--- config.mk ---
export PLATFORM = ihp-sg13g2
export DESIGN_NAME = dmg_link_peer
export DESIGN_NICKNAME = d
export VERILOG_FILES = /design/src/rtl/dmg_link_peer.sv
export SDC_FILE = /design/constraint.sdc
export NUM_CORES = 1
export LEC_CHECK = 0
export ABC_AREA = 1
export BUFFER_PORTS_ARGS = -buffer_cell sg13g2_buf_2
export CAP_MARGIN = 20
export CORE_MARGIN = 20
export CORE_UTILIZATION = 41
export CTS_CLUSTER_DIAMETER = 30
export DETAILED_ROUTE_END_ITERATION = 16
export MAX_ROUTING_LAYER = Metal4
export SLEW_MARGIN = 20
export SYNTH_ARGS = -nofsm -noshare
export SYNTH_HDL_FRONTEND = slang
export SYNTH_SLANG_ARGS = --single-unit
--- constraint.sdc ---
create_clock -name clk -period 1.6 [get_ports clk]
set_input_delay 0.08 -clock clk [delete_from_list [all_inputs] [get_ports clk]]
set_output_delay 0.08 -clock clk [all_outputs]
set_load 0.005 [all_outputs]
--- src/rtl/dmg_link_peer.sv ---
// Far end of the DMG serial link cable: exchanges one byte per transfer,
// either following the DMG's SCK (slave) or generating SCK itself (master).
`timescale 1ns/1ps
module dmg_link_peer #(
  parameter int unsigned CLK_DIV = 256
) (
  input  logic       clk,
  input  logic       res,
  input  logic       mode_master,
  input  logic       start,
  input  logic       tx_load,
  input  logic [7:0] tx_data,
  input  logic       sck_in,
  output logic       sck_out,
  output logic       sck_oe,
  input  logic       sin,
  output logic       sout,
  output logic [7:0] rx_data,
  output logic       rx_valid,
  output logic       busy
);

  typedef enum logic [1:0] {IDLE, SLAVE_XFER, MASTER_LOW, MASTER_HIGH} state_t;

  localparam logic [15:0] DIV_LAST = 16'(CLK_DIV - 1);

  state_t      state_q, state_d;
  logic [7:0]  shreg_q, shreg_d;
  logic [7:0]  rx_data_q, rx_data_d;
  logic [3:0]  bit_cnt_q, bit_cnt_d;
  logic [15:0] div_q, div_d;
  logic        rx_valid_q, rx_valid_d;
  logic        busy_q, busy_d;
  logic        sck_out_q, sck_out_d;
  logic        sck_oe_q, sck_oe_d;
  logic        sout_q, sout_d;
  logic        sck_s1_q, sck_s2_q, sck_prev_q;
  logic        sin_s1_q, sin_s2_q;

  logic       sck_fall, sck_rise, div_done, first_bit;
  logic [7:0] shifted;

  assign sck_fall  = sck_prev_q & ~sck_s2_q;
  assign sck_rise  = ~sck_prev_q & sck_s2_q;
  assign div_done  = (div_q == DIV_LAST);
  assign first_bit = tx_load ? tx_data[7] : shreg_q[7];
  assign shifted   = {shreg_q[6:0], sin_s2_q};

  always_ff @(posedge clk) begin
    if (res) begin
      state_q    <= IDLE;
      shreg_q    <= 8'hFF;
      rx_data_q  <= 8'h00;
      bit_cnt_q  <= 4'd0;
      div_q      <= 16'd0;
      rx_valid_q <= 1'b0;
      busy_q     <= 1'b0;
      sck_out_q  <= 1'b1;
      sck_oe_q   <= 1'b0;
      sout_q     <= 1'b1;
      sck_s1_q   <= 1'b1;
      sck_s2_q   <= 1'b1;
      sck_prev_q <= 1'b1;
      sin_s1_q   <= 1'b1;
      sin_s2_q   <= 1'b1;
    end else begin
      state_q    <= state_d;
      shreg_q    <= shreg_d;
      rx_data_q  <= rx_data_d;
      bit_cnt_q  <= bit_cnt_d;
      div_q      <= div_d;
      rx_valid_q <= rx_valid_d;
      busy_q     <= busy_d;
      sck_out_q  <= sck_out_d;
      sck_oe_q   <= sck_oe_d;
      sout_q     <= sout_d;
      sck_s1_q   <= sck_in;
      sck_s2_q   <= sck_s1_q;
      sck_prev_q <= sck_s2_q;
      sin_s1_q   <= sin;
      sin_s2_q   <= sin_s1_q;
    end
  end

  always_comb begin
    state_d    = state_q;
    shreg_d    = shreg_q;
    rx_data_d  = rx_data_q;
    bit_cnt_d  = bit_cnt_q;
    div_d      = div_q;
    rx_valid_d = 1'b0;
    busy_d     = busy_q;
    sck_out_d  = sck_out_q;
    sck_oe_d   = sck_oe_q;
    sout_d     = sout_q;
    case (state_q)
      IDLE: begin
        if (tx_load) shreg_d = tx_data;
        if (mode_master && start) begin
          sck_oe_d  = 1'b1;
          sck_out_d = 1'b0;
          sout_d    = first_bit;
          busy_d    = 1'b1;
          bit_cnt_d = 4'd0;
          div_d     = 16'd0;
          state_d   = MASTER_LOW;
        end else if (!mode_master && sck_fall) begin
          sout_d    = first_bit;
          busy_d    = 1'b1;
          bit_cnt_d = 4'd0;
          state_d   = SLAVE_XFER;
        end
      end
      SLAVE_XFER: begin
        if (sck_fall) begin
          sout_d = shreg_q[7];
        end else if (sck_rise) begin
          shreg_d   = shifted;
          bit_cnt_d = bit_cnt_q + 4'd1;
          if (bit_cnt_q == 4'd7) begin
            rx_data_d  = shifted;
            rx_valid_d = 1'b1;
            busy_d     = 1'b0;
            state_d    = IDLE;
          end
        end
      end
      MASTER_LOW: begin
        if (div_done) begin
          div_d     = 16'd0;
          sck_out_d = 1'b1;
          shreg_d   = shifted;
          bit_cnt_d = bit_cnt_q + 4'd1;
          state_d   = MASTER_HIGH;
        end else begin
          div_d = div_q + 16'd1;
        end
      end
      MASTER_HIGH: begin
        // The last high phase is held in full so a transfer spans 16 half-periods.
        if (div_done) begin
          div_d = 16'd0;
          if (bit_cnt_q == 4'd8) begin
            rx_data_d  = shreg_q;
            rx_valid_d = 1'b1;
            sck_oe_d   = 1'b0;
            busy_d     = 1'b0;
            state_d    = IDLE;
          end else begin
            sck_out_d = 1'b0;
            sout_d    = shreg_q[7];
            state_d   = MASTER_LOW;
          end
        end else begin
          div_d = div_q + 16'd1;
        end
      end
      default: state_d = IDLE;
    endcase
  end

  assign sck_out  = sck_out_q;
  assign sck_oe   = sck_oe_q;
  assign sout     = sout_q;
  assign rx_data  = rx_data_q;
  assign rx_valid = rx_valid_q;
  assign busy     = busy_q;

endmodule

==> run summary, run 1 <==
Fin. Hold Viols -> 0
Pleak -> 346 nW
GRT Total Usage -> 7.34%
Mapped Avg Cell Area -> 14.2 sq um
post-synthesis mux area share -> 0.387%
Max Clk Rate -> 647 MHz
n_taps -> 0
top cell type's share of synthesized area -> 50.2%
antenna violations before repair -> 0
Period minus WS final -> 1.54 ns
Synth area leader -> dfrbpq_1
largest net degree at the start of global routing -> 9
antenna diode count -> 0
switching power -> 0.939 mW
Worst-Skew Late Latency -> 0.23 ns
# fillers -> 664
CP Max Fanout -> 4
post-synthesis instance total -> 330
DP Area -> 5330 sq um
Clock Sinks -> 48
register cell area after layout -> 2360 sq um
Root Buffer -> buf_4
Starting Density -> 43.1%
CP peak stage delay -> 0.22 ns
routed vias -> 2309
Worst Setup SP -> div_q[0]
#FFs+latches synth -> 48
post-synthesis cell area -> 4690 sq um
Hold Crit Depth -> 3
setup slack after layout -> 0.0551 ns
Seq/Total Area, Yosys -> 50.2%
slowest stage cell, crit path -> nand4_1
RSZ-0062 raised after global routing -> yes
CTS tree -> built
first-pass GRT wire length -> 13000 microns
Std-Cell Rows -> 27
Die W -> 147 microns
DR WL/cell -> 18.8 microns
Post-Route Utilization -> 51.4%
P_int -> 2.44 mW
worst r2r src -> div_q[0]
Pre-Repair DR Iteration Count -> 4
Clk network pwr share -> 13.5%
fin. max-slew vios -> 0
CORE AREA -> 10900 sq um
vias in the first global route -> 2286
routability cong. -> 0.594
DRC Markers -> 0
Final setup viols -> 0
Comb pwr share -> 29.4%
main combinational cell family by area after synthesis -> simple AND/OR/NAND/NOR gates
vias per cell -> 5.34
delay-heaviest family, CP -> simple AND/OR/NAND/NOR gates
final wirelength -> 8130 microns
Max-cap violations -> 0
outcome -> completed
synth top area cells -> dfrbpq_1 (50%), a21oi_1 (8.3%), nand2_1 (8.0%)
Max-slew headroom -> 88.2%
Port Buf Inserts -> 27
Worst Setup EP -> div_q[15]
initial DRC count -> 113
Post-DRT Antenna Nets -> 0
multi-input combinational cell area -> 1950 sq um
Yosys warning count -> 1
xor and xnor area share after synthesis -> 0.310%
simple-gate area share of the yosys netlist -> 22.8%
H-tree depth -> 3
setup_tns -> 0 ns
Final Cell Area -> 5580 sq um
Unique masters post-synth -> 26
ordered cell list for the critical path -> nand2_2 > nor3_2 > nand3_1 > nor3_2 > nand3_1 > nor3_2 > nand4_1 > buf_1 > a21oi_2 > nor2_1
Area Growth Syn to Fin -> 19.1%
ratio of cells with drive above 1 in the final layout -> 12.7%
Die Area -> 21600 sq um
max-fanout violation count -> 0
Sw Share -> 27.8%
DP Wirelength -> 6320 microns
commonest non-fill, non-tap cell in the layout -> nand2_1
WP depth -> 10
period utilization -> 96.6%
clock buffer count from CTS -> 9
CP required -> 1.72 ns
Final #Nets -> 449
r2r setup slk -> 0.06 ns
Worst EP arrival -> 1.67 ns
power per cell area -> 605 nW/um^2
Place WS -> 0.0614 ns
Worst-Margin Slew -> 0.296 ns
part of the power in registers -> 57.1%
I/O pin total -> 28
Final Instance Count excl. Fillers -> 432
R2R depth -> 10
grt ovf -> 0
Crit. End Element -> register
fraction of the mapped netlist area in compound gates -> 18.0%
commonest non-fill, non-tap cells in the layout -> nand2_1 (51), inv_1 (49), tiehi (48)
VDD IR max -> 6.33 mV
Setup CP Type -> reg -> reg
most frequent CP cell -> nor3_2
Die Ht -> 147 microns
Critical path buffers and inverters -> 1
worst min path class -> in -> reg
reg2reg end -> div_q[15]
clock-pin slew on the worst setup and hold paths -> 0.05 ns
CTS Buffer Depth -> 2
Layout Skew -> 0.00536 ns
placed cell count -> 413
Critical Path Start Type -> register
logic make-up after synthesis:
family	count (synthesis)
XOR/XNOR	1
flip-flops	48
buffers and inverters	62
other	1
AND/OR/NAND/NOR	128
AO/OA/AOI/OAI	89
multiplexers	1
synthesized netlist by cell type:
| master | n |
|---|---|
| nand2_1 | 52 |
| inv_1 | 49 |
| dfrbpq_1 | 48 |
| a21oi_1 | 43 |
| o21ai_1 | 39 |
| nor2_1 | 30 |
| nand3_1 | 16 |
| buf_1 | 9 |
| a221oi_1 | 6 |
| nand4_1 | 6 |
| nor3_1 | 6 |
| nand2b_1 | 5 |
| nand2_2 | 4 |
| nor3_2 | 3 |
| nand3b_1 | 2 |
| nor2b_2 | 2 |
| a22oi_1 | 1 |
| buf_2 | 1 |
| buf_4 | 1 |
| buf_8 | 1 |
| inv_2 | 1 |
| mux2_1 | 1 |
| nor2_2 | 1 |
| nor2b_1 | 1 |
| tiehi | 1 |
| xnor2_1 | 1 |
worst min-delay path, delay by kind of cell:
kind	cells	cell delay (ns)
simple gates	1	0.07
compound gates	1	0.07
buf+inv	1	0.06
worst min-delay path by stage:
stage / from / to
2_1_floorplan: sck_in / sck_s1_q
3_3_place_gp: sin / sin_s1_q
3_5_place_dp: sin / sin_s1_q
4_1_cts: mode_master / sck_oe
5_1_grt: mode_master / sck_oe
6_report: mode_master / sck_oe
final cells by class:
| cell class | count | share of cell area (%) |
|---|---|---|
| flip-flops and latches | 48 | 42.2 |
| inverters | 50 | 4.91 |
| repair buffers | 58 | 9.39 |
| tie cells | 48 | 6.24 |
| clock buffers | 9 | 2.34 |
| multi-input cells | 219 | 35.0 |
flip-flops by register name (all words and copies together), names as in the netlist, 2 cells and up:
signal and count:
shreg_q 8, bit_cnt_q 4, state_q 2, div_q 16, rx_data 8
routing by layer:
metal	up-vias	track usage [%]	wire length (microns)
Metal5	-	-	0
Metal4	0	0	131
Metal3	35	8.18	3460
Metal2	989	13.6	4530
Metal1	1285	-	-
through the flow:
step	hold WS [ns]	power (mW)
floorplan	0.177	2.61
global placement	0.245	2.86
detailed placement	0.244	2.88
CTS	0.0692	3.34
global route	0.0710	3.58
finish	0.0781	3.38
what timing repair did:
| action | CTS | global route |
|---|---|---|
| endpoints found under the setup margin | 0 | 17 |
| hold endpoints to repair | 2 | 0 |
| resized for setup | 0 | 7 |
| hold buffers | 2 | 0 |
| setup buffers | 0 | 8 |
power by group through the flow:
stage / clock (mW) / sequential [mW] / combinational [mW]
finish: 0.458 / 1.93 / 0.993
CTS: 0.477 / 1.93 / 0.935
floorplan: 0 / 1.93 / 0.677
global placement: 0 / 1.95 / 0.914
detailed placement: 0 / 1.95 / 0.928
global route: 0.517 / 1.94 / 1.12
Power figures use the tool's default switching activity.
==> run 2: changes to the inputs <==
Settings changed: SETUP_SLACK_MARGIN from default to 0.1.
==> run 2 against run 1 <==
  * Hold slack got worse by 0.0029 ns
  * Critical endpoint is now div_q[6]
  * Utilization rose by 1.1 points
  * Global-route usage rose by 0.21 points
  * Sequential power barely moved
  * Total power rose by 0.35%
  * Clock power barely moved
  * Via count rose by 4.0%
  * Setup slack improved by 0.029 ns
  * Largest cell class unchanged
==> run summary, run 2 (synthesis results as in run 1) <==
outcome -> completed
antenna diode count -> 0 (unchanged)
R2R depth -> 16 (+6)
Setup CP Type -> reg -> reg
Port Buf Inserts -> 27 (unchanged)
I/O pin total -> 28 (unchanged)
setup slack after layout -> 0.0837 ns (+0.0287 ns)
GRT Total Usage -> 7.55% (+0.21 points)
number of flip-flops in the largest register -> 16 (unchanged)
CTS tree -> built
commonest non-fill, non-tap cells in the layout -> nand2_1 (51), inv_1 (49), tiehi (48)
Post-DRT Antenna Nets -> 0 (unchanged)
Max Clk Rate -> 660 MHz (+1.9%)
Metal2 GRT Util -> 14.1% (+0.56 points)
clock buffer count from CTS -> 9 (unchanged)
ratio of cells with drive above 1 in the final layout -> 12.7% (about the same)
CTS Buffer Depth -> 2 (unchanged)
vias per cell -> 5.36 (+0.31%)
largest net degree at the start of global routing -> 9 (unchanged)
GR Util Metal3 -> 8.28% (+0.098 points)
Fin. Hold Viols -> 0 (unchanged)
Final setup viols -> 0 (unchanged)
Die Ht -> 147 microns (unchanged)
final wirelength -> 8280 microns (+1.8%)
Reg with most FFs -> div_q
n_taps -> 0 (unchanged)
Crit. End Element -> register
routed vias -> 2402 (+4.0%)
max-fanout violation count -> 0 (unchanged)
setup_tns -> 0 ns (unchanged)
GR Util Metal4 -> 0% (unchanged)
Max-slew headroom -> 88.7% (+0.52 points)
layer with the highest usage -> Metal2
Final #Nets -> 465 (+3.6%)
fin. max-slew vios -> 0 (unchanged)
Starting Density -> 43.1% (unchanged)
period utilization -> 94.8% (-1.8 points)
Post-Route Utilization -> 52.5% (+1.1 points)
vias in the first global route -> 2349 (+2.8%)
routability cong. -> 0.594 (unchanged)
reg2reg end -> div_q[6]
Max-cap violations -> 0 (unchanged)
DRC Markers -> 0 (unchanged)
H-tree depth -> 3 (unchanged)
clock-pin slew on the worst setup and hold paths -> 0.05 ns (about the same)
Worst-Skew Late Latency -> 0.23 ns (about the same)
RSZ-0062 raised after global routing -> yes
initial DRC count -> 107 (-5.3%)
Worst EP arrival -> 1.63 ns (-0.04 ns)
Worst-Margin Slew -> 0.283 ns (-0.0131 ns)
DR WL/cell -> 18.5 microns (-1.8%)
Pleak -> 339 nW (-2.1%)
Die Area -> 21600 sq um (unchanged)
Period minus WS final -> 1.52 ns (-0.0287 ns)
antenna violations before repair -> 0 (unchanged)
CORE AREA -> 10900 sq um (unchanged)
grt ovf -> 0 (unchanged)
worst r2r src -> div_q[0]
r2r setup slk -> 0.08 ns (+0.03 ns)
power per cell area -> 594 nW/um^2 (-1.8%)
CP required -> 1.71 ns (about the same)
worst min path class -> in -> reg
VDD IR max -> 6.30 mV (-0.34%)
DP Wirelength -> 6320 microns (unchanged)
Critical Path Start Type -> register
Pre-Repair DR Iteration Count -> 4 (unchanged)
commonest non-fill, non-tap cell in the layout -> nand2_1
CP Max Fanout -> 4 (unchanged)
Place WS -> 0.0614 ns (unchanged)
Worst Setup EP -> div_q[6]
Worst Setup SP -> div_q[0]
first-pass GRT wire length -> 13400 microns (+2.9%)
Area Growth Syn to Fin -> 21.7%
Layout Skew -> 0.00570 ns (+0.000336 ns)
Std-Cell Rows -> 27 (unchanged)
Die W -> 147 microns (unchanged)
Clock Sinks -> 48 (unchanged)
Root Buffer -> buf_4
[run 2: cell count changes in the layout (fill, tap and decap cells not counted)]
cell	change
nor2_1	-1
buf_1	+15
buf_2	+1
nor2_2	+1
[run 2: worst max-delay path: stages, from the launching register on]
cell,delay [ns]
dfrbpq_2,0.21
nand2_2,0.07
nor3_2,0.09
nand3_1,0.11
buf_1,0.09
buf_1,0.07
buf_1,0.07
buf_1,0.07
buf_1,0.07
buf_1,0.06
buf_1,0.06
buf_1,0.06
buf_1,0.07
buf_2,0.08
xnor2_1,0.09
a22oi_1,0.10
nor2_1,0.04
[run 2: stage by stage]
stage	area, sq um	total power [mW]	std cells	hold WS [ns]
global route	5710	3.59	448	0.0710
CTS	5600	3.36	438	0.0692
global placement	5330	2.86	413	0.245
finish	5710	3.39	448	0.0751
detailed placement	5330	2.88	413	0.244
floorplan	5030	2.61	377	0.177
[run 2: layer usage]
| metal | wire, microns | up-vias |
|---|---|---|
| Metal2 | 4530 | 1028 |
| Metal3 | 3480 | 56 |
| Metal5 | 0 | - |
| Metal1 | - | 1318 |
| Metal4 | 264 | 0 |
[run 2: where the power goes]
part / internal, mW / total [mW] / switching (mW)
Sequential: 1.86 / 1.93 / 0.0718
Clock: 0.207 / 0.456 / 0.249
Combinational: 0.385 / 1.01 / 0.621
[run 2: worst min-delay path by stage]
stage,from,to,depth (start not counted)
floorplan,sck_in,sck_s1_q,1
global placement,sin,sin_s1_q,2
detailed placement,sin,sin_s1_q,2
CTS,mode_master,sck_oe,3
global route,mode_master,sck_oe,3
finish,mode_master,sck_oe,3
[run 2: layout make-up]
type	count	area (sq um)
fill	663	5170
sequential	48	2360
multi-input combinational	219	1960
timing repair buffer	74	642
tie	48	348
inverter	50	274
clock buffer	9	131
[run 2: what timing repair did]
item / CTS / global route
endpoints found under the hold margin: 2 / 0
setup buffers: 14 / 10
pin swaps: 4 / 6
endpoints found under the setup margin: 8 / 25
hold buffers: 2 / 0
gates resized for setup: 2 / 6
gates cloned: 0 / 0
==> run 3: changes to the inputs <==
Settings changed: BUFFER_PORTS_ARGS -buffer_cell sg13g2_buf_2 to default, DONT_BUFFER_PORTS from default to 1.
==> run 3 against run 2 <==
  * The run now ends with hold timing unresolved
  * Die area stayed put
  * First-iteration DRC count up 26%
  * Global-route usage is 0.12 points lower
  * Maximum frequency is 4.7% higher
  * Wire length fell by 1.8%
  * Clock power increased by 1%
  * Cell area decreased by 4.8%
  * Flip-flop and latch count unchanged
  * Critical path depth fell by 6
  * Final cell count down 8.7%
  * Utilization down 2.5 points
  * Sequential share of layout area increased by 2.1 points
  * Critical path type unchanged
==> run summary, run 3 (synthesis results as in run 1) <==
Worst Setup EP -> div_q[15]
Critical Path Start Type -> register
Root Buffer -> buf_4
number of flip-flops in the largest register -> 16 (unchanged)
Port Buf Inserts -> 0 (-100%)
Reg with most FFs -> div_q
ratio of cells with drive above 1 in the final layout -> 9.78% (-2.9 points)
placed cell count -> 382 (-7.5%)
routed vias -> 2257 (-6.0%)
Post-DRT Antenna Nets -> 0 (unchanged)
H-tree depth -> 3 (unchanged)
worst min path class -> in -> reg
Period minus WS final -> 1.45 ns (-0.0682 ns)
Pleak -> 356 nW (+4.8%)
CP Max Fanout -> 4 (unchanged)
antenna violations before repair -> 0 (unchanged)
# fillers -> 664 (+0.15%)
vias per cell -> 5.52 (+2.9%)
Clock Sinks -> 48 (unchanged)
Die Ht -> 147 microns (unchanged)
commonest non-fill, non-tap cell in the layout -> nand2_1
setup_tns -> 0 ns (unchanged)
vias in the first global route -> 2288 (-2.6%)
DP Area -> 5060 sq um (-5.2%)
multi-input combinational cell area -> 2000 sq um (+2.4%)
fin. max-slew vios -> 0 (unchanged)
CTS Buffer Depth -> 2 (unchanged)
commonest non-fill, non-tap cells in the layout -> nand2_1 (50), tiehi (48), inv_1 (47)
Worst EP arrival -> 1.57 ns (-0.06 ns)
Area Growth Syn to Fin -> 15.9%
Worst-Skew Late Latency -> 0.23 ns (about the same)
Post-CTS Hold Fix Bufs -> 3 (+1)
Max-cap violations -> 0 (unchanged)
final wirelength -> 8120 microns (-1.8%)
outcome -> finished, violations left
power per cell area -> 625 nW/um^2 (+5.2%)
DRC Markers -> 0 (unchanged)
VDD IR max -> 6.81 mV (+8.0%)
RSZ-0062 raised after global routing -> yes
Std-Cell Rows -> 27 (unchanged)
Worst-Margin Slew -> 0.297 ns (+0.0133 ns)
Die Area -> 21600 sq um (unchanged)
antenna diode count -> 0 (unchanged)
Final #Nets -> 426 (-8.4%)
Max Clk Rate -> 691 MHz (+4.7%)
Crit. End Element -> register
Pre-Repair DR Iteration Count -> 4 (unchanged)
reg2reg end -> div_q[15]
Final Cell Area -> 5430 sq um (-4.8%)
Layout Skew -> 0.00778 ns (+0.00208 ns)
Final Instance Count excl. Fillers -> 409 (-8.7%)
max-fanout violation count -> 0 (unchanged)
Fin. Hold Viols -> 25 (+25)
clock-pin slew on the worst setup and hold paths -> 0.05 ns (about the same)
Final Power -> 3.40 mW (+0.16%)
CP required -> 1.73 ns (+0.02 ns)
register cell area after layout -> 2360 sq um (unchanged)
Worst Setup SP -> div_q[0]
grt ovf -> 0 (unchanged)
Die W -> 147 microns (unchanged)
first-pass GRT wire length -> 13100 microns (-1.9%)
Hold WS -> -0.102 ns (-0.177 ns)
r2r setup slk -> 0.15 ns (+0.07 ns)
initial DRC count -> 135 (+26%)
DP Wirelength -> 6020 microns (-4.7%)
DR WL/cell -> 19.9 microns (+7.5%)
I/O pin total -> 28 (unchanged)
GRT Total Usage -> 7.43% (-0.12 points)
n_taps -> 0 (unchanged)
violated checks -> hold timing
Setup CP Type -> reg -> reg
Starting Density -> 43.1% (unchanged)
CORE AREA -> 10900 sq um (unchanged)
Final setup viols -> 0 (unchanged)
CTS tree -> built
Max-slew headroom -> 88.2% (-0.53 points)
worst r2r src -> div_q[0]
R2R depth -> 10 (-6)
clock buffer count from CTS -> 9 (unchanged)
largest net degree at the start of global routing -> 28 (+19)
routability cong. -> 0.606 (+2.0%)
period utilization -> 90.5% (-4.3 points)
run 3: what timing repair did:
action	in CTS	in global routing
endpoints found under the setup margin	3	24
pin swaps	1	5
setup buffers	2	13
gates resized for setup	1	18
hold endpoints to repair	28	25
run 3: worst min-delay path by stage:
stage	start	to	slack, ns	depth (start not counted)
2_1_floorplan	sck_in	sck_s1_q	0.18	1
3_3_place_gp	res	sck_oe	0.16	1
3_5_place_dp	res	state_q[1]	0.15	1
4_1_cts	res	state_q[1]	-0.10	1
5_1_grt	res	div_q[7]	-0.11	1
6_report	res	div_q[7]	-0.10	1
run 3: power by group:
part | total, mW | switching [mW] | internal [mW]
logic | 1.00 | 0.638 | 0.362
clock network | 0.462 | 0.255 | 0.207
registers | 1.94 | 0.0777 | 1.86
total | 3.40 | 0.971 | 2.43
run 3: per-layer routing:
metal	global-route usage, %	wire length (microns)	up-vias
Metal1	-	-	1240
Metal2	13.4	4550	987
Metal3	8.54	3460	30
Metal4	0	118	0
Metal5	-	0	-
run 3: critical path, cell delays in order, from the launching register on:
cell      delay [ns]
dfrbpq_2        0.20
nand2_2         0.06
nor3_2          0.11
nand3_1         0.13
nor3_2          0.16
nand3_1         0.14
nor3_2          0.14
nand4_1         0.17
buf_1           0.11
a21oi_1         0.07
nor2_1          0.04
run 3: final cells by class:
class	instances	area share (%)
Timing Repair Buffer	35	5.85
Tie cell	48	6.41
Inverter	50	5.11
Clock buffer	9	2.40
Multi-Input combinational cell	219	36.9
Sequential cell	48	43.4
run 3: through the flow:
stage / setup slack [ns] / util [%]
after floorplan: 0.204 / -
after global placement: 0.160 / 46.5
after detailed placement: 0.107 / 46.5
after CTS: 0.108 / 48.3
after global routing: 0.0119 / 49.9
final: 0.152 / 49.9
